Note: the PDK is modified. The flow below ran on IHP SG13G2 with a modified .lib file, in which the cells' delays, pin capacitances and power were randomly rescaled. The results are therefore not those of the original IHP SG13G2. The other PDK files (.lef, .gds, wire RC) are unchanged.

<file path="config.mk">
export PLATFORM = ihp-sg13g2
export DESIGN_NAME = sat_narrow_stream
export DESIGN_NICKNAME = d
export VERILOG_FILES = /design/src/rtl/sat_narrow_pkg.sv /design/src/rtl/sat_narrow_core.sv /design/src/rtl/sat_narrow_stream.sv
export SDC_FILE = /design/constraint.sdc
export NUM_CORES = 1
export LEC_CHECK = 0
export BUFFER_PORTS_ARGS = -buffer_cell sg13g2_buf_2
export CAP_MARGIN = 20
export CORE_MARGIN = 20
export CORE_UTILIZATION = 30
export DETAILED_ROUTE_END_ITERATION = 10
export LIB_FILES = /design/modified/sg13g2_stdcell_typ_1p20V_25C.lib
export PLACE_DENSITY = 0.48
export SYNTH_ARGS = -nofsm -noshare
export SYNTH_HDL_FRONTEND = slang
export SYNTH_SLANG_ARGS = --single-unit
</file>
<file path="constraint.sdc">
create_clock -name CLK -period 2.3 [get_ports CLK]
set_input_delay 0.69 -clock CLK [delete_from_list [all_inputs] [get_ports CLK]]
set_output_delay 0.69 -clock CLK [all_outputs]
set_load 0.01 [all_outputs]
</file>
<file path="src/rtl/sat_narrow_pkg.sv">
// Shared widths, buffer state encoding and saturation bound for the narrowing paths.
package sat_narrow_pkg;
  localparam int IN_W_DEF  = 16;
  localparam int OUT_W_DEF = 8;
  localparam int CNT_W_DEF = 16;

  typedef enum logic [1:0] {
    EMPTY = 2'd0,
    ONE   = 2'd1,
    TWO   = 2'd2
  } buf_state_e;

  // Largest value representable in out_w unsigned bits.
  function automatic logic [63:0] maxo(input int out_w);
    return (64'd1 << out_w) - 64'd1;
  endfunction
endpackage

</file>
<file path="src/rtl/sat_narrow_core.sv">
// Combinational unsigned narrowing with clamp-to-max and a saturation flag.
module sat_narrow_core
  import sat_narrow_pkg::*;
#(
  parameter int IN_W  = IN_W_DEF,
  parameter int OUT_W = OUT_W_DEF
) (
  input  logic [IN_W-1:0]  data,
  output logic [OUT_W-1:0] result,
  output logic             sat
);
  localparam logic [IN_W-1:0] MAXO = IN_W'(maxo(OUT_W));

  // Equality with MAXO fits exactly and is not saturation.
  always_comb begin
    sat    = (data > MAXO);
    result = sat ? MAXO[OUT_W-1:0] : data[OUT_W-1:0];
  end
endmodule

</file>
<file path="src/rtl/sat_narrow_stream.sv">
// Streaming narrowing converter: 2-entry output buffer plus saturation-event counter.
module sat_narrow_stream
  import sat_narrow_pkg::*;
#(
  parameter int IN_W  = IN_W_DEF,
  parameter int OUT_W = OUT_W_DEF,
  parameter int CNT_W = CNT_W_DEF
) (
  input  logic             CLK,
  input  logic             RST_N,
  input  logic             CLR,
  input  logic             IN_VALID,
  output logic             IN_READY,
  input  logic [IN_W-1:0]  IN_DATA,
  output logic             OUT_VALID,
  input  logic             OUT_READY,
  output logic [OUT_W-1:0] OUT_DATA,
  output logic             OUT_SAT,
  output logic [CNT_W-1:0] SAT_COUNT
);
  localparam logic [CNT_W-1:0] CNT_MAX = '1;

  buf_state_e       state, state_nxt;
  logic [OUT_W-1:0] conv_data, tail_data;
  logic             conv_sat, tail_sat;
  logic             push, pop;
  logic             load_head_in, load_head_tail, load_tail;

  sat_narrow_core #(.IN_W(IN_W), .OUT_W(OUT_W)) u_core (
    .data   (IN_DATA),
    .result (conv_data),
    .sat    (conv_sat)
  );

  // Ready comes from registered state only, so no comb path from OUT_READY.
  assign IN_READY  = (state != TWO) & RST_N;
  assign OUT_VALID = (state != EMPTY);
  assign push      = IN_VALID & IN_READY;
  assign pop       = OUT_VALID & OUT_READY;

  always_ff @(posedge CLK or negedge RST_N) begin
    if (!RST_N) state <= EMPTY;
    else        state <= state_nxt;
  end

  always_comb begin
    state_nxt      = state;
    load_head_in   = 1'b0;
    load_head_tail = 1'b0;
    load_tail      = 1'b0;
    case (state)
      EMPTY: if (push) begin
        state_nxt    = ONE;
        load_head_in = 1'b1;
      end
      ONE: begin
        if (push && !pop) begin
          state_nxt = TWO;
          load_tail = 1'b1;
        end else if (pop && !push) begin
          state_nxt = EMPTY;
        end else if (push && pop) begin
          load_head_in = 1'b1;
        end
      end
      TWO: if (pop) begin
        state_nxt      = ONE;
        load_head_tail = 1'b1;
      end
      default: state_nxt = EMPTY;
    endcase
  end

  // Head registers drive OUT_* directly, so they hold while stalled.
  always_ff @(posedge CLK or negedge RST_N) begin
    if (!RST_N) begin
      OUT_DATA  <= '0;
      OUT_SAT   <= 1'b0;
      tail_data <= '0;
      tail_sat  <= 1'b0;
    end else begin
      if (load_head_in) begin
        OUT_DATA <= conv_data;
        OUT_SAT  <= conv_sat;
      end else if (load_head_tail) begin
        OUT_DATA <= tail_data;
        OUT_SAT  <= tail_sat;
      end
      if (load_tail) begin
        tail_data <= conv_data;
        tail_sat  <= conv_sat;
      end
    end
  end

  // CLR wins over the increment, but a same-cycle saturating push still counts.
  always_ff @(posedge CLK or negedge RST_N) begin
    if (!RST_N) begin
      SAT_COUNT <= '0;
    end else if (CLR) begin
      SAT_COUNT <= (push && conv_sat) ? CNT_W'(1) : '0;
    end else if (push && conv_sat && (SAT_COUNT != CNT_MAX)) begin
      SAT_COUNT <= SAT_COUNT + CNT_W'(1);
    end
  end
endmodule

</file>
<file path="ihp-sg13g2_excerpts/config.mk">
# Some lines of ihp-sg13g2/config.mk
# The design's config.mk overrides what is set with ?=.
export DONT_USE_CELLS += \
sg13g2_lgcp_1 \
sg13g2_sighold \
sg13g2_slgcp_1 \
sg13g2_dfrbp_2
export IO_PLACER_V ?= Metal2
export IO_PLACER_H ?= Metal3
export MIN_ROUTING_LAYER    ?= Metal2
export MAX_ROUTING_LAYER    ?= Metal5
</file>
<file path="ihp-sg13g2_excerpts/tech.lef">
# Some lines of ihp-sg13g2/lef/sg13g2_tech.lef
LAYER Metal2
  TYPE ROUTING ;
  DIRECTION VERTICAL ;
  PITCH 0.48 ;
  WIDTH 0.20 ;
END Metal2
LAYER Metal3
  TYPE ROUTING ;
  DIRECTION HORIZONTAL ;
  PITCH 0.42 ;
  WIDTH 0.20 ;
END Metal3
LAYER Metal4
  TYPE ROUTING ;
  DIRECTION VERTICAL ;
  PITCH 0.48 ;
  WIDTH 0.20 ;
END Metal4
LAYER Metal5
  TYPE ROUTING ;
  DIRECTION HORIZONTAL ;
  PITCH 0.42 ;
  WIDTH 0.20 ;
END Metal5
# Some lines of ihp-sg13g2/lef/sg13g2_stdcell.lef
SITE CoreSite
  CLASS CORE ;
  SIZE 0.48 BY 3.78 ;
END CoreSite
</file>
<file path="ihp-sg13g2_excerpts/setRC.tcl">
# Some lines of ihp-sg13g2/setRC.tcl
# kohm/um and pF/um, for estimates until the routed wires are extracted.
set_layer_rc -layer Metal2 -resistance 2.53519E-03 -capacitance 1.69121E-04
set_layer_rc -layer Metal3 -resistance 1.54329E-03 -capacitance 1.82832E-04
set_layer_rc -layer Metal4 -resistance 6.31424E-04 -capacitance 1.66454E-04
set_layer_rc -layer Metal5 -resistance 6.84051E-04 -capacitance 8.57431E-05
set_wire_rc -signal -resistance 2.07259E-03 -capacitance 1.73072E-04
set_wire_rc -clock -resistance 2.48603E-03 -capacitance 1.44812E-04
</file>
<file path="ihp-sg13g2_excerpts/modified/cells.lib">
/* Modified .lib (not the original IHP SG13G2 values) */
/* An excerpt, not the whole library; the values are the modified ones that the flow read. It holds,
   for a selection of cell families, the type with the most instances after synthesis (run 1). It
   also covers part of the worst setup path after synthesis (run 1). Some of that path's arcs have
   their delay table, with only the index points near the path's slews and loads. Where several
   tables fit an arc's edges, the slowest sets its delay; tables that set no delay on this path are
   left out. The other tables are samples, cut to their first index points. Everything else is left
   out. */
/* /design/modified/sg13g2_stdcell_typ_1p20V_25C.lib (modified) */
library (sg13g2_stdcell_typ_1p20V_25C) {
  delay_model : table_lookup;
  capacitive_load_unit (1,pf);
  leakage_power_unit : "1pW";
  time_unit : "1ns";
  voltage_unit : "1V";
  nom_voltage : 1.2;
  power_lut_template (POWER_7x7ds1) {
    variable_1 : input_transition_time;
    variable_2 : total_output_net_capacitance;
  }
  lu_table_template (TIMING_DELAY_7x7ds1) {
    variable_1 : input_net_transition;
    variable_2 : total_output_net_capacitance;
  }
  power_lut_template (passive_POWER_7x1ds1) {
    variable_1 : input_transition_time;
  }
  cell (sg13g2_a21oi_1) {
    area : 9.072;
    cell_leakage_power : 112.187;
    pin (Y) {
      direction : "output";
      function : "!((A1*A2)+B1)";
      internal_power () {
        related_pin : "B1";
        rise_power (POWER_7x7ds1) {
          index_1 ("0.0186, 0.0966");
          index_2 ("0.001, 0.0234, 0.039");
          values ( \
            "0.00222683, 0.00267113, 0.00263014", \
            "0.0021678, 0.00242401, 0.0024717" \
          );
        }
      }
    }
    pin (A1) {
      direction : "input";
      capacitance : 0.00280295;
      rise_capacitance : 0.00277691;
      fall_capacitance : 0.00282899;
    }
    pin (A2) {
      direction : "input";
      capacitance : 0.00283603;
      rise_capacitance : 0.00287911;
      fall_capacitance : 0.00279294;
    }
    pin (B1) {
      direction : "input";
      capacitance : 0.00267681;
      rise_capacitance : 0.00274238;
      fall_capacitance : 0.00261124;
    }
  }
  cell (sg13g2_a221oi_1) {
    area : 14.5152;
    pin (Y) {
      direction : "output";
      function : "!((A1*A2)+(B1*B2)+C1)";
      timing () {
        related_pin : "C1";
        timing_sense : negative_unate;
        timing_type : combinational;
        when : "(!A1 * !A2 * B1 * !B2)";
        cell_rise (TIMING_DELAY_7x7ds1) {
          index_1 ("0.0966, 0.174, 0.3294");
          index_2 ("0.001, 0.0234");
          values ( \
            "0.11868, 0.346039", \
            "0.145358, 0.388689", \
            "0.182473, 0.470484" \
          );
        }
      }
    }
    pin (A1) {
      direction : "input";
      capacitance : 0.00275889;
      rise_capacitance : 0.00273536;
      fall_capacitance : 0.00278242;
    }
    pin (A2) {
      direction : "input";
      capacitance : 0.0027923;
      rise_capacitance : 0.00283721;
      fall_capacitance : 0.0027474;
    }
    pin (B1) {
      direction : "input";
      capacitance : 0.00271981;
      rise_capacitance : 0.00271208;
      fall_capacitance : 0.00272755;
    }
    pin (B2) {
      direction : "input";
      capacitance : 0.00280915;
      rise_capacitance : 0.00286928;
      fall_capacitance : 0.00274902;
    }
    pin (C1) {
      direction : "input";
      capacitance : 0.00265599;
      rise_capacitance : 0.00272803;
      fall_capacitance : 0.00258394;
    }
  }
  cell (sg13g2_and3_1) {
    area : 12.7008;
    cell_leakage_power : 145.195;
    pin (X) {
      direction : "output";
      function : "(A*B*C)";
      timing () {
        related_pin : "B";
        timing_sense : positive_unate;
        timing_type : combinational;
        cell_rise (TIMING_DELAY_7x7ds1) {
          index_1 ("0.0966, 0.174, 0.3294");
          index_2 ("0.001, 0.0234, 0.039");
          values ( \
            "0.23101, 0.366625, 0.445198", \
            "0.27155, 0.410128, 0.488877", \
            "0.332018, 0.476136, 0.554707" \
          );
        }
      }
    }
    pin (A) {
      direction : "input";
      capacitance : 0.00180036;
      rise_capacitance : 0.00179531;
      fall_capacitance : 0.00180541;
    }
    pin (B) {
      direction : "input";
      capacitance : 0.00178523;
      rise_capacitance : 0.00181514;
      fall_capacitance : 0.00175533;
    }
    pin (C) {
      direction : "input";
      capacitance : 0.00179096;
      rise_capacitance : 0.00182939;
      fall_capacitance : 0.00175253;
    }
  }
  cell (sg13g2_and4_1) {
    area : 14.5152;
    pin (X) {
      direction : "output";
      function : "(A*B*C*D)";
      timing () {
        related_pin : "D";
        timing_sense : positive_unate;
        timing_type : combinational;
        cell_rise (TIMING_DELAY_7x7ds1) {
          index_1 ("0.0186, 0.0966");
          index_2 ("0.001, 0.0234, 0.039");
          values ( \
            "0.248611, 0.396077, 0.477115", \
            "0.298362, 0.446509, 0.527321" \
          );
        }
      }
    }
    pin (A) {
      direction : "input";
      capacitance : 0.00168254;
      rise_capacitance : 0.00167304;
      fall_capacitance : 0.00169203;
    }
    pin (B) {
      direction : "input";
      capacitance : 0.00177201;
      rise_capacitance : 0.00179648;
      fall_capacitance : 0.00174753;
    }
    pin (C) {
      direction : "input";
      capacitance : 0.00176874;
      rise_capacitance : 0.00179983;
      fall_capacitance : 0.00173766;
    }
    pin (D) {
      direction : "input";
      capacitance : 0.0017744;
      rise_capacitance : 0.00181218;
      fall_capacitance : 0.0017366;
    }
  }
  cell (sg13g2_buf_1) {
    area : 7.2576;
    cell_leakage_power : 81.6346;
    pin (X) {
      direction : "output";
      function : "A";
      timing () {
        related_pin : "A";
        timing_sense : positive_unate;
        timing_type : combinational;
        cell_rise (TIMING_DELAY_7x7ds1) {
          index_1 ("0.0186, 0.0966, 0.174, 0.3294");
          index_2 ("0.001, 0.0234, 0.039");
          values ( \
            "0.057653, 0.133765, 0.184314", \
            "0.0962502, 0.173104, 0.223735", \
            "0.120394, 0.198104, 0.248638", \
            "0.154173, 0.235137, 0.285576" \
          );
        }
      }
    }
    pin (A) {
      direction : "input";
      capacitance : 0.00210495;
      rise_capacitance : 0.00213224;
      fall_capacitance : 0.00207767;
    }
  }
  cell (sg13g2_buf_2) {
    area : 9.072;
    pin (X) {
      direction : "output";
      function : "A";
      timing () {
        related_pin : "A";
        timing_sense : positive_unate;
        timing_type : combinational;
        cell_rise (TIMING_DELAY_7x7ds1) {
          index_1 ("0.0186, 0.0966");
          index_2 ("0.001, 0.0468");
          values ( \
            "0.0650392, 0.146394", \
            "0.10847, 0.191079" \
          );
        }
      }
    }
    pin (A) {
      direction : "input";
      capacitance : 0.00243591;
      rise_capacitance : 0.00247659;
      fall_capacitance : 0.00239523;
    }
  }
  cell (sg13g2_dfrbpq_1) {
    area : 48.9888;
    cell_leakage_power : 541.147;
    pin (Q) {
      direction : "output";
      function : "IQ";
      timing () {
        related_pin : "CLK";
        timing_sense : non_unate;
        timing_type : rising_edge;
        cell_rise (TIMING_DELAY_7x7ds1) {
          index_1 ("0.0186, 0.0966");
          index_2 ("0.001, 0.0234");
          values ( \
            "0.221963, 0.31461", \
            "0.275314, 0.368777" \
          );
        }
      }
    }
    pin (CLK) {
      direction : "input";
      capacitance : 0.00301895;
      rise_capacitance : 0.00323659;
      fall_capacitance : 0.00276504;
      internal_power () {
        rise_power (passive_POWER_7x1ds1) {
          index_1 ("0.0186, 0.0966");
          values ( \
            "0.0129248, 0.0124728" \
          );
        }
      }
    }
    pin (D) {
      direction : "input";
      capacitance : 0.00154739;
      rise_capacitance : 0.00153639;
      fall_capacitance : 0.00155839;
    }
    pin (RESET_B) {
      direction : "input";
      capacitance : 0.00554446;
      rise_capacitance : 0.00555528;
      fall_capacitance : 0.00553543;
    }
    ff (IQ,IQN) {
      clear : "RESET_B'";
      clocked_on : "CLK";
      next_state : "D";
    }
  }
  cell (sg13g2_inv_1) {
    area : 5.4432;
    cell_leakage_power : 35.9118;
    pin (Y) {
      direction : "output";
      function : "!(A)";
      timing () {
        related_pin : "A";
        timing_sense : negative_unate;
        timing_type : combinational;
        cell_rise (TIMING_DELAY_7x7ds1) {
          index_1 ("0.0186, 0.0966");
          index_2 ("0.001, 0.0234");
          values ( \
            "0.0415407, 0.171492", \
            "0.0804635, 0.257306" \
          );
        }
      }
    }
    pin (A) {
      direction : "input";
      capacitance : 0.00229396;
      rise_capacitance : 0.00233536;
      fall_capacitance : 0.00225257;
    }
  }
  cell (sg13g2_mux2_1) {
    area : 18.144;
    cell_leakage_power : 165.047;
    pin (X) {
      direction : "output";
      function : "(!S*A0)+(S*A1)";
      timing () {
        related_pin : "A0";
        timing_sense : positive_unate;
        timing_type : combinational;
        cell_rise (TIMING_DELAY_7x7ds1) {
          index_1 ("0.0186, 0.0966, 0.174");
          index_2 ("0.001, 0.0234");
          values ( \
            "0.0886492, 0.167891", \
            "0.128499, 0.208114", \
            "0.155616, 0.236233" \
          );
        }
      }
    }
    pin (A0) {
      direction : "input";
      capacitance : 0.00300299;
      rise_capacitance : 0.00304885;
      fall_capacitance : 0.00295713;
    }
    pin (A1) {
      direction : "input";
      capacitance : 0.00311538;
      rise_capacitance : 0.00316105;
      fall_capacitance : 0.00306971;
    }
    pin (S) {
      direction : "input";
      capacitance : 0.00545433;
      rise_capacitance : 0.00550432;
      fall_capacitance : 0.00540435;
    }
  }
  cell (sg13g2_nand2_1) {
    area : 7.2576;
    cell_leakage_power : 69.8712;
    pin (Y) {
      direction : "output";
      function : "!(A*B)";
      timing () {
        related_pin : "B";
        timing_sense : negative_unate;
        timing_type : combinational;
        cell_fall (TIMING_DELAY_7x7ds1) {
          index_1 ("0.0186, 0.0966");
          index_2 ("0.001, 0.0234");
          values ( \
            "0.0571493, 0.208925", \
            "0.0973019, 0.269048" \
          );
        }
      }
    }
    pin (A) {
      direction : "input";
      capacitance : 0.00219331;
      rise_capacitance : 0.00222501;
      fall_capacitance : 0.00216161;
    }
    pin (B) {
      direction : "input";
      capacitance : 0.00226337;
      rise_capacitance : 0.00235298;
      fall_capacitance : 0.00217375;
    }
  }
  cell (sg13g2_nor2_1) {
    area : 7.2576;
    cell_leakage_power : 50.5833;
    pin (Y) {
      direction : "output";
      function : "!(A+B)";
    }
    pin (A) {
      direction : "input";
      capacitance : 0.00325353;
      rise_capacitance : 0.00322303;
      fall_capacitance : 0.00328402;
    }
    pin (B) {
      direction : "input";
      capacitance : 0.00312339;
      rise_capacitance : 0.00320226;
      fall_capacitance : 0.00304451;
    }
  }
  cell (sg13g2_nor3_1) {
    area : 9.072;
    pin (Y) {
      direction : "output";
      function : "!(A+B+C)";
      timing () {
        related_pin : "C";
        timing_sense : negative_unate;
        timing_type : combinational;
        cell_fall (TIMING_DELAY_7x7ds1) {
          index_1 ("0.0186, 0.0966");
          index_2 ("0.001, 0.0234");
          values ( \
            "0.0336484, 0.103363", \
            "0.066867, 0.168415" \
          );
        }
      }
    }
    pin (A) {
      direction : "input";
      capacitance : 0.00322175;
      rise_capacitance : 0.00317804;
      fall_capacitance : 0.00326545;
    }
    pin (B) {
      direction : "input";
      capacitance : 0.00323382;
      rise_capacitance : 0.00322354;
      fall_capacitance : 0.00324411;
    }
    pin (C) {
      direction : "input";
      capacitance : 0.00310167;
      rise_capacitance : 0.00318451;
      fall_capacitance : 0.00301883;
    }
  }
  cell (sg13g2_o21ai_1) {
    area : 9.072;
    cell_leakage_power : 113.976;
    pin (Y) {
      direction : "output";
      function : "!((A1+A2)*B1)";
      timing () {
        related_pin : "A1";
        timing_sense : negative_unate;
        timing_type : combinational;
        cell_rise (TIMING_DELAY_7x7ds1) {
          index_1 ("0.0186, 0.0966");
          index_2 ("0.001, 0.0234");
          values ( \
            "0.082215, 0.275061", \
            "0.117278, 0.314919" \
          );
        }
      }
      internal_power () {
        related_pin : "B1";
        rise_power (POWER_7x7ds1) {
          index_1 ("0.0186, 0.0966");
          index_2 ("0.001, 0.0234, 0.039");
          values ( \
            "0.00136365, 0.00177718, 0.00177104", \
            "0.00124016, 0.00158713, 0.0016185" \
          );
        }
      }
    }
    pin (A1) {
      direction : "input";
      capacitance : 0.00296696;
      rise_capacitance : 0.00304848;
      fall_capacitance : 0.00288545;
    }
    pin (A2) {
      direction : "input";
      capacitance : 0.00293973;
      rise_capacitance : 0.00310424;
      fall_capacitance : 0.00277522;
    }
    pin (B1) {
      direction : "input";
      capacitance : 0.00282447;
      rise_capacitance : 0.00290367;
      fall_capacitance : 0.00274528;
    }
  }
  cell (sg13g2_or3_1) {
    area : 12.7008;
    cell_leakage_power : 73.1538;
    pin (X) {
      direction : "output";
      function : "(A+B+C)";
      timing () {
        related_pin : "A";
        timing_sense : positive_unate;
        timing_type : combinational;
        cell_rise (TIMING_DELAY_7x7ds1) {
          index_1 ("0.0186, 0.0966, 0.174");
          index_2 ("0.001, 0.0234");
          values ( \
            "0.0974802, 0.199617", \
            "0.159217, 0.26195", \
            "0.201191, 0.305573" \
          );
        }
      }
    }
    pin (A) {
      direction : "input";
      capacitance : 0.00236075;
      rise_capacitance : 0.00237038;
      fall_capacitance : 0.00235113;
    }
    pin (B) {
      direction : "input";
      capacitance : 0.00230014;
      rise_capacitance : 0.00233359;
      fall_capacitance : 0.0022667;
    }
    pin (C) {
      direction : "input";
      capacitance : 0.0021868;
      rise_capacitance : 0.00227444;
      fall_capacitance : 0.00209917;
    }
  }
  cell (sg13g2_xnor2_1) {
    area : 14.5152;
    cell_leakage_power : 97.3835;
    pin (Y) {
      direction : "output";
      function : "!(A^B)";
      timing () {
        related_pin : "A";
        timing_sense : non_unate;
        timing_type : combinational;
        cell_rise (TIMING_DELAY_7x7ds1) {
          index_1 ("0.0186, 0.0966");
          index_2 ("0.001, 0.0234, 0.039");
          values ( \
            "0.0821381, 0.281487, 0.417284", \
            "0.123726, 0.33006, 0.466407" \
          );
        }
      }
    }
    pin (A) {
      direction : "input";
      capacitance : 0.00573423;
      rise_capacitance : 0.00576808;
      fall_capacitance : 0.00570037;
    }
    pin (B) {
      direction : "input";
      capacitance : 0.00519008;
      rise_capacitance : 0.0052118;
      fall_capacitance : 0.00516835;
    }
  }
}
</file>
# results with the modified .lib
* Cells and area after synthesis (run 1), for the excerpt's cell types *
cells by type
  cell type                      number  area of all instances (um^2)
  dfrbpq_1                       36      1763.6
  o21ai_1                        21      190.5
  a21oi_1                        19      172.4
  nor2_1                         17      123.4
  nand2_1                        13      94.3
  inv_1                          9       49.0
  buf_1                          8       58.1
  and3_1                         7       88.9
  a221oi_1                       5       72.6
  and4_1                         5       72.6
  or3_1                          4       50.8
  nor3_1                         4       36.3
  mux2_1                         3       54.4
  buf_2                          3       27.2
  xnor2_1                        2       29.0
  types not in the excerpt (12)  41      422.8
  all cells                      197     3305.8

* Worst setup path after synthesis (run 1), arc by arc *
No wires, ideal clock.

start of the path
  path kind = input-to-reg
  arrival at the input port = 0.6900 ns

arc by arc
  cell type  timing arc  transitions   slew at the input (ns)  fanout  output load (pF)  cell delay (ns)
  nand2_1    B to Y      rise to fall  0.0000                  5       0.0200            0.1721
  a221oi_1   C1 to Y     fall to rise  0.1960                  1       0.0021            0.1632
  buf_1      A to X      rise to rise  0.1300                  10      0.0228            0.1816
  and3_1     B to X      rise to rise  0.1182                  1       0.0025            0.2513
  buf_2      A to X      rise to rise  0.0580                  5       0.0121            0.1068
  and4_1     D to X      rise to rise  0.0440                  1       0.0032            0.2792
  nor3_1     C to Y      rise to fall  0.0751                  1       0.0016            0.0600

at the end point
  data arrival time = 1.9043 ns
  required time = 2.1131 ns
  slack = 0.2088 ns

# results with the modified .lib
==> results of run 1 <==
## stage by stage
| stage | power, W | util | worst slack [ns] | cells |
|---|---|---|---|---|
| 2_1_floorplan | 0.001214 | - | 0.2088 | 197 |
| 4_1_cts | 0.001664 | 0.3755 | 0.2118 | 270 |
| 3_5_place_dp | 0.001295 | 0.3578 | 0.03558 | 257 |
| 3_3_place_gp | 0.001294 | 0.3578 | 0.06606 | 257 |
| 5_1_grt | 0.001712 | 0.3755 | 0.1123 | 270 |
| 6_report | 0.001648 | 0.3755 | 0.2557 | 270 |
## state kept, by name, summed over array words and instances, names as in the netlist
register / cells
tail_data: 8
OUT_DATA: 8
OUT_SAT: 1
tail_sat: 1
SAT_COUNT: 16
state: 2
## per-layer routing
| layer | track usage | up-vias | wire (µm) |
|---|---|---|---|
| Metal1 | - | 863 | - |
| Metal2 | 0.1210 | 718 | 3774 |
| Metal3 | 0.07890 | 6 | 3226 |
| Metal4 | 0 | 0 | 28 |
| Metal5 | 0 | - | 0 |
## power by group
part	switching (W)	internal (W)
Clock	0.000163	0.000209
Combinational	0.0000767	0.0000806
Sequential	0.0000257	0.00109
Total	0.000265	0.00138
## cells by family (layout without fill, tap and decap cells)
| logic type | Yosys count | after routing |
|---|---|---|
| xor gates and xnor gates | 4 | 4 |
| buffers and inverters | 20 | 93 |
| muxes | 3 | 3 |
| and+or+nand+nor | 89 | 89 |
| DFF | 36 | 36 |
| AOI/OAI and AO/OA | 45 | 45 |
## final cells by class
cell class                 instances  area [µm²]
clock buffer                      13       188.7
inverter                           9       48.99
timing repair buffer              71       600.6
multi-input combinational        141        1408
sequential                        36        1764
fill                             702        6670
## cells in the mapped netlist, drive strengths merged
| cell | n |
|---|---|
| dfrbpq | 36 |
| o21ai | 21 |
| a21oi | 19 |
| nor2 | 17 |
| nand2 | 14 |
| buf | 11 |
| and3 | 9 |
| inv | 9 |
| nor2b | 9 |
| nand3 | 8 |
| and2 | 6 |
| nor3 | 6 |
| a221oi | 5 |
| and4 | 5 |
| or3 | 4 |
| mux2 | 3 |
| nand2b | 3 |
| nand4 | 3 |
| nand3b | 2 |
| nor4 | 2 |
| xnor2 | 2 |
| xor2 | 2 |
| or2 | 1 |
## critical path, cell delays in order, from the launching register on
cell and delay [ns]:
dfrbpq_1 0.32, and4_1 0.40, and4_1 0.35, and3_1 0.35
and4_1 0.37, nor3_1 0.07
## worst paths after layout
check                                                 end                      from  slack (ns)  depth (start not counted)
min in group asynchronous         OUT_DATA[6]$_DFFE_PN0P_                     RST_N        0.95                          2
max in group asynchronous       SAT_COUNT[14]$_DFFE_PN0P_                     RST_N        0.66                          4
worst min-delay path                 tail_sat$_DFFE_PN0P_      tail_sat$_DFFE_PN0P_        0.45                          1
worst max-delay path            SAT_COUNT[14]$_DFFE_PN0P_  SAT_COUNT[1]$_DFFE_PN0P_        0.26                          5
worst min register to register       tail_sat$_DFFE_PN0P_      tail_sat$_DFFE_PN0P_        0.45                          1
worst max register to register  SAT_COUNT[14]$_DFFE_PN0P_  SAT_COUNT[1]$_DFFE_PN0P_        0.26                          5
==> qor.csv, run 1 <==
metric,value,unit
Starting Density,0.3095,
GR Overflow Total,0,
total iterations of the first detailed-routing run,4,
GR Util All Layers,0.04874,
Pleak,360.6,nW
DRT Wirelength,7029,µm
core area,10680,µm²
share of cells above drive strength 1,0.2407,
Post-Route Setup TNS,0,ns
via-per-instance ratio,5.878,
largest net degree at the start of global routing,9,
Vias,1587,
Syn Inst Count,197,
most frequent cells in the layout,"buf_2, dfrbpq_1, buf_1, o21ai_1, a21oi_1",
# rows,27,
Clock Path Buffers,2,
post-synthesis simple-gate area fraction,0.2602,
post-synth top area share,0.5335,
Worst Skew,0.004181,ns
Final Cell Area,4010,µm²
drt wl/cell,26.03,µm
Final HPWL DP,5390,µm
clock root cell,buf_4,
Post-CTS Hold Buffers,0,
gpl congestion,0.5329,
largest family of logic cells by synthesized area,simple AND/OR/NAND/NOR gates,
Port Buffers,47,
Antenna Cells,0,
type of origin of the critical path,flop,
Worst-Margin Slew,0.3838,ns
max-fanout violation count,0,
die span in x,145.0,µm
total of max-cap violations,0,
RSZ-0062 raised after global routing,no,
hold slack,0.4459,ns
# resized after CTS,0,
WP data required,2.39,ns
ratio of final minimum period to clock period,0.8888,
Mapped Nets,218,
Max Clk Rate,0.4892,GHz
Pwr Density,411.0,nW/µm²
vias in the first global route,1694,
top post-synthesis cells by area,"dfrbpq_1, o21ai_1, a21oi_1",
Yosys reg bits,36,
Routed Antenna Nets,0,
CTS H-tree depth,3,
cts bufs inserted,9,
Min-Delay Path Class,reg2reg,
"commonest non-fill, non-tap cell in the layout",buf_2,
sequential fraction of the synthesis area,0.5335,
Final setup violation count,0,
"Reg clk slew, reported paths",0.05,ns
worst skew pair latency,0.27,ns
post-CTS setup buffer count,0,
Final Hold Vio Count,0,
DR iter-0 viols,61,
die height,145.0,µm
Netlist cell types,27,
outcome,"finished, final reports clean",
Final Critical Period,2.044,ns
Compound-Gate Fraction of Synth Area,0.1317,
mux cell area share after synthesis,0.01647,
Layout area overhead,21.30,%
Final #Nets,289,
Worst Setup End Kind,flop,
clk sinks,36,
mean post-synth cell area,16.78,µm²
Post-Synthesis Cell Area,3306,µm²
initial antenna violation count,0,
tap cell count,0,
worst vdd rail ir drop,3284,µV
Die ar.,21020,µm²
kind of critical path,reg2reg,
clock tree from TritonCTS,done,
Syn. warnings,1,
num ports,48,
Synth area leader,dfrbpq_1,
dpl cell area,3821,µm²
CP max FO,6,
Worst EP arrival,2.14,ns
fin. max-slew vios,0,
first-pass GRT wire length,11230,µm
XOR/XNOR Fraction of Synth Area,0.01756,
Slew HR,0.8469,
DR DRC count,0,
No activity file was read; power rests on OpenSTA's default activity.
==> run 2: changes to the inputs <==
==> constraint.sdc (replaced) <==
create_clock -name CLK -period 2.3 [get_ports CLK]
set_input_delay 0 -clock CLK [delete_from_list [all_inputs] [get_ports CLK]]
set_output_delay 0 -clock CLK [all_outputs]
set_load 0.01 [all_outputs]
# results with the modified .lib
==> qor.csv, run 2 (synthesized netlist as in run 1, its figures left out) <==
metric,value,unit,change
first-pass GRT wire length,10550,µm,was 11230 µm
capture point of the worst reg-to-reg path,SAT_COUNT[11]$_DFFE_PN0P_,,was SAT_COUNT[14]$_DFFE_PN0P_
tap cell count,0,,unchanged
Final setup violation count,0,,unchanged
Die ar.,21020,µm²,unchanged
"commonest non-fill, non-tap cell in the layout",buf_2,,unchanged
core area,10680,µm²,unchanged
RSZ-0062 raised after global routing,no,,unchanged
Post-CTS Hold Buffers,3,,was 0
R2R Setup Slk,0.31,ns,was 0.26 ns
Clock Power Share,0.225,,was 0.226
fin. max-slew vios,0,,unchanged
Design Power,0.001648,W,about the same
Post-Route Setup TNS,0,ns,unchanged
vias in the first global route,1623,,was 1694
Final Critical Period,1.995,ns,was 2.044 ns
Top Registers,"SAT_COUNT (16), OUT_DATA (8), tail_data (8)",,unchanged
Clock Path Buffers,2,,unchanged
clk sinks,36,,unchanged
outcome,"finished, final reports clean",,unchanged
r2r worst-path depth,5,,unchanged
"Reg clk slew, reported paths",0.05,ns,about the same
most frequent cells in the layout,"buf_2, dfrbpq_1, o21ai_1, a21oi_1, buf_1",,"was buf_2, dfrbpq_1, buf_1, o21ai_1, a21oi_1"
Antenna Cells,0,,unchanged
worst skew pair latency,0.27,ns,about the same
clock tree from TritonCTS,done,,unchanged
CP top delay family,simple AND/OR/NAND/NOR gates,,unchanged
clock root cell,buf_4,,unchanged
Net Sw Frac,0.1598,,was 0.1608
Slew HR,0.8430,,was 0.8469
worst vdd rail ir drop,3362,µV,was 3284 µV
Layout area overhead,21.46,%,was 21.30%
worst setup path startpoint,SAT_COUNT[1]$_DFFE_PN0P_,,unchanged
Final #Nets,286,,was 289
Worst Setup End Kind,flop,,unchanged
total iterations of the first detailed-routing run,4,,unchanged
CP cell instances,"and4_1, and3_2, and4_1, nand2_2, mux2_1",,"was and4_1, and4_1, and3_1, and4_1, nor3_1"
num ports,48,,unchanged
Max Clk Rate,0.5013,GHz,was 0.4892 GHz
Worst Skew,0.005749,ns,was 0.004181 ns
DR DRC count,0,,unchanged
Final Hold Vio Count,0,,unchanged
sequential share of power,0.679,,about the same
Critical R2R Launch,SAT_COUNT[1]$_DFFE_PN0P_,,unchanged
gpl congestion,0.5335,,was 0.5329
GR Util All Layers,0.04609,,was 0.04874
CP dominant cell by count,and4_1,,unchanged
post-CTS setup buffer count,0,,unchanged
Routed Antenna Nets,0,,unchanged
Int Pwr,0.001384,W,was 0.001383 W
max reg flops,16,,unchanged
CTS H-tree depth,3,,unchanged
Pwr Density,410.4,nW/µm²,was 411.0 nW/µm²
post-route insts no fill,267,,was 270
CP max FO,7,,was 6
worst setup margin,0.3051,ns,was 0.2557 ns
Psw,0.0002633,W,was 0.0002649 W
Worst-Margin Slew,0.3936,ns,was 0.3838 ns
# resized after CTS,0,,unchanged
CP max stage delay,0.43,ns,was 0.40 ns
WHS Path Cells,3,,was 1
die span in x,145.0,µm,unchanged
WP data required,2.40,ns,was 2.39 ns
share of cells above drive strength 1,0.2434,,was 0.2407
DRT Wirelength,6869,µm,was 7029 µm
Port Buffers,47,,unchanged
part of the power in combinational logic,0.096,,was 0.095
largest net degree at the start of global routing,9,,unchanged
worst hold start,IN_DATA[4],,was tail_sat$_DFFE_PN0P_
GR Overflow Total,0,,unchanged
Min-Delay Endpoint,tail_data[4]$_DFFE_PN0P_,,was tail_sat$_DFFE_PN0P_
total of max-cap violations,0,,unchanged
Vias,1549,,was 1587
kind of critical path,reg2reg,,unchanged
Worst Path Buf+Inv,0,,unchanged
drt wl/cell,25.73,µm,was 26.03 µm
die height,145.0,µm,unchanged
Largest Register,SAT_COUNT,,unchanged
Placed Cells,251,,was 257
Worst EP arrival,2.10,ns,was 2.14 ns
ratio of final minimum period to clock period,0.8673,,was 0.8888
initial antenna violation count,0,,unchanged
cts bufs inserted,9,,unchanged
max-fanout violation count,0,,unchanged
Layout fillers,696,,was 702
Min-Delay Path Class,in2reg,,was reg2reg
CP max-delay cell,and4_1,,unchanged
DR iter-0 viols,94,,was 61
via-per-instance ratio,5.801,,was 5.878
Final HPWL DP,5262,µm,was 5390 µm
Pleak,361.3,nW,was 360.6 nW
type of origin of the critical path,flop,,unchanged
# rows,27,,unchanged
pre-CTS setup slack,0.3259,ns,was 0.03558 ns
Starting Density,0.3095,,unchanged
run 2: worst max-delay path by stage:
stage	end	slack (ns)	cells past startpoint
after floorplan	SAT_COUNT[14]$_DFFE_PN0P_	0.45	7
after global placement	SAT_COUNT[11]$_DFFE_PN0P_	0.31	6
after detailed placement	SAT_COUNT[14]$_DFFE_PN0P_	0.33	5
after CTS	SAT_COUNT[11]$_DFFE_PN0P_	0.29	6
after global routing	SAT_COUNT[11]$_DFFE_PN0P_	0.11	6
final	SAT_COUNT[11]$_DFFE_PN0P_	0.31	5
run 2: per-layer routing:
layer,vias up,track usage,share of wire,wire length [µm]
Metal1,860,-,-,-
Metal2,683,0.1199,0.56,3843
Metal3,6,0.07049,0.44,2995
Metal4,0,0,0.0044,30
Metal5,-,0,0,0
run 2: worst register-to-register path: stages (launching register included):
cell and delay [ns]:
dfrbpq_1 0.33, and4_1 0.43, and3_2 0.38, and4_1 0.39
nand2_2 0.14, mux2_1 0.17
run 2: cell type report:
class	instances	area, µm²	share of cell area
clock buffers	13	188.7	0.04700
flip-flops and latches	36	1764	0.4392
multi-input cells	141	1408	0.3507
repair buffers	68	606.0	0.1509
inverters	9	48.99	0.01220
run 2: metrics by stage:
stage	utilization	cell area [µm²]	hold slack, ns
floorplan	-	3306	0.1023
global placement	0.3537	3778	0.2151
detailed placement	0.3537	3778	0.2081
CTS	0.3760	4015	0.003668
global route	0.3760	4015	0.003136
finish	0.3760	4015	0.01383
run 2: power groups by stage:
stage                logic, W  clock network (W)  registers [W]
CTS                  0.000162           0.000379        0.00112
global route         0.000178           0.000402        0.00113
detailed placement   0.000159                  0        0.00113
global placement     0.000158                  0        0.00113
finish               0.000158           0.000371        0.00112
floorplan           0.0000801                  0        0.00113
==> run 3: changes to the inputs <==
CELL_PAD_IN_SITES_DETAIL_PLACEMENT = 1   (was not set)
CELL_PAD_IN_SITES_GLOBAL_PLACEMENT = 2   (was not set)
PLACE_DENSITY = 0.69   (was 0.48)
# results with the modified .lib
==> qor.csv, run 3 (synthesized netlist as in run 1, its figures left out) <==
metric,value,unit,change
outcome,"finished, final reports clean",,unchanged
Pleak,345.5,nW,was 361.3 nW
CP max stage delay,0.46,ns,was 0.43 ns
CP max FO,7,,unchanged
Worst-Margin Slew,0.4601,ns,was 0.3936 ns
type of origin of the critical path,flop,,unchanged
num ports,48,,unchanged
Port Buffers,47,,unchanged
Final Hold Vio Count,0,,unchanged
clock tree from TritonCTS,done,,unchanged
Antenna Cells,0,,unchanged
WP data required,2.40,ns,about the same
Min-Delay Path Class,in2reg,,unchanged
die span in x,145.0,µm,unchanged
Top Registers,"SAT_COUNT (16), OUT_DATA (8), tail_data (8)",,unchanged
most frequent cells in the layout,"buf_2, dfrbpq_1, o21ai_1, buf_1, a21oi_1",,"was buf_2, dfrbpq_1, o21ai_1, a21oi_1, buf_1"
GR Overflow Total,0,,unchanged
Worst Path Buf+Inv,0,,unchanged
Worst EP arrival,2.15,ns,was 2.10 ns
Pwr Density,413.8,nW/µm²,was 410.4 nW/µm²
die height,145.0,µm,unchanged
Vias,1593,,was 1549
# resized after CTS,0,,unchanged
Final Cell Area,3997,µm²,was 4015 µm²
CP top delay family,simple AND/OR/NAND/NOR gates,,unchanged
CP dominant cell by count,and4_1,,unchanged
DRT Wirelength,7531,µm,was 6869 µm
max reg flops,16,,unchanged
Post-CTS Hold Buffers,1,,was 3
Max Clk Rate,0.4874,GHz,was 0.5013 GHz
gpl congestion,0.5202,,was 0.5335
initial antenna violation count,0,,unchanged
worst skew pair latency,0.27,ns,about the same
share of cells above drive strength 1,0.2434,,unchanged
max-fanout violation count,0,,unchanged
vias in the first global route,1750,,was 1623
part of the power in combinational logic,0.097,,was 0.096
via-per-instance ratio,5.966,,was 5.801
RSZ-0062 raised after global routing,no,,unchanged
CTS H-tree depth,3,,unchanged
"Reg clk slew, reported paths",0.05,ns,about the same
Final Critical Period,2.052,ns,was 1.995 ns
clk sinks,36,,unchanged
fin. max-slew vios,0,,unchanged
Final setup violation count,0,,unchanged
Worst Skew,0.01047,ns,was 0.005749 ns
drt wl/cell,28.21,µm,was 25.73 µm
Clock Path Buffers,2,,unchanged
ratio of final minimum period to clock period,0.8920,,was 0.8673
Int Pwr,0.001383,W,was 0.001384 W
total iterations of the first detailed-routing run,4,,unchanged
tap cell count,0,,unchanged
DR DRC count,0,,unchanged
Clock Power Share,0.226,,was 0.225
CP max-delay cell,and4_1,,unchanged
Routed Antenna Nets,0,,unchanged
DR iter-0 viols,77,,was 94
Net Sw Frac,0.1638,,was 0.1598
Die ar.,21020,µm²,unchanged
Post-Route Setup TNS,0,ns,unchanged
cts bufs inserted,9,,unchanged
post-layout util,0.3743,,was 0.3760
Psw,0.0002709,W,was 0.0002633 W
"commonest non-fill, non-tap cell in the layout",buf_2,,unchanged
clock root cell,buf_4,,unchanged
Largest Register,SAT_COUNT,,unchanged
sequential share of power,0.677,,was 0.679
post-CTS setup buffer count,0,,unchanged
# rows,27,,unchanged
Slew HR,0.8165,,was 0.8430
Final HPWL DP,5780,µm,was 5262 µm
worst vdd rail ir drop,3093,µV,was 3362 µV
total of max-cap violations,0,,unchanged
GR Util All Layers,0.04993,,was 0.04609
Starting Density,0.3095,,unchanged
Layout area overhead,20.91,%,was 21.46%
core area,10680,µm²,unchanged
first-pass GRT wire length,11640,µm,was 10550 µm
Worst Setup End Kind,flop,,unchanged
largest net degree at the start of global routing,9,,unchanged
kind of critical path,reg2reg,,unchanged
CP cell instances,"and4_1, and4_1, and3_1, and4_1, nor3_1",,"was and4_1, and3_2, and4_1, nand2_2, mux2_1"
dpl cell area,3792,µm²,was 3778 µm²
Final #Nets,286,,unchanged
run 3: changes by cell type in the layout (fill, tap and decap cells not counted):
cell           before  now
buf_1              18   20
dlygate4sd3_1       3    1
run 3: power groups by stage:
stage	registers, W	logic, W	clock network [W]
6_report	0.00112	0.000160	0.000373
5_1_grt	0.00113	0.000180	0.000399
4_1_cts	0.00112	0.000164	0.000382
3_5_place_dp	0.00113	0.000163	0
3_3_place_gp	0.00113	0.000159	0
2_1_floorplan	0.00113	0.0000801	0
run 3: final cells by class:
cell class | count | area, µm²
fill | 764 | 6682
sequential | 36 | 1764
multi-input combinational | 141 | 1408
timing repair buffer | 68 | 587.9
clock buffer | 13 | 188.7
inverter | 9 | 48.99
run 3: worst paths after layout:
kind,from,to,slack (ns),depth (start not counted)
max,SAT_COUNT[1]$_DFFE_PN0P_,SAT_COUNT[14]$_DFFE_PN0P_,0.25,5
min,IN_DATA[3],tail_data[3]$_DFFE_PN0P_,0.009,3
max reg2reg,SAT_COUNT[1]$_DFFE_PN0P_,SAT_COUNT[14]$_DFFE_PN0P_,0.25,5
min reg2reg,tail_data[0]$_DFFE_PN0P_,tail_data[0]$_DFFE_PN0P_,0.46,2
max in group asynchronous,RST_N,SAT_COUNT[5]$_DFFE_PN0P_,1.20,5
min in group asynchronous,RST_N,state[0]$_DFFE_PN0P_,0.21,2
run 3: worst min-delay path, delay by kind of cell:
family          cells  cell delay [ns]
compound gates      2             0.12
buf+inv             1             0.07
run 3: layer usage:
layer,global-route usage,wire (µm),up-vias
Metal2,0.1273,4227,730
Metal1,-,-,858
Metal4,0,23,0
Metal5,0,0,-
Metal3,0.07824,3280,5
run 3: through the flow:
stage / hold slack (ns) / std cells / setup slack [ns] / power (W)
floorplan: 0.1023 / 197 / 0.4541 / 0.001214
global placement: 0.2359 / 253 / 0.3148 / 0.001293
detailed placement: 0.2383 / 253 / 0.2595 / 0.001297
CTS: 0.001213 / 267 / 0.2100 / 0.001667
global route: 0.0006441 / 267 / 0.07416 / 0.001707
finish: 0.009101 / 267 / 0.2485 / 0.001654
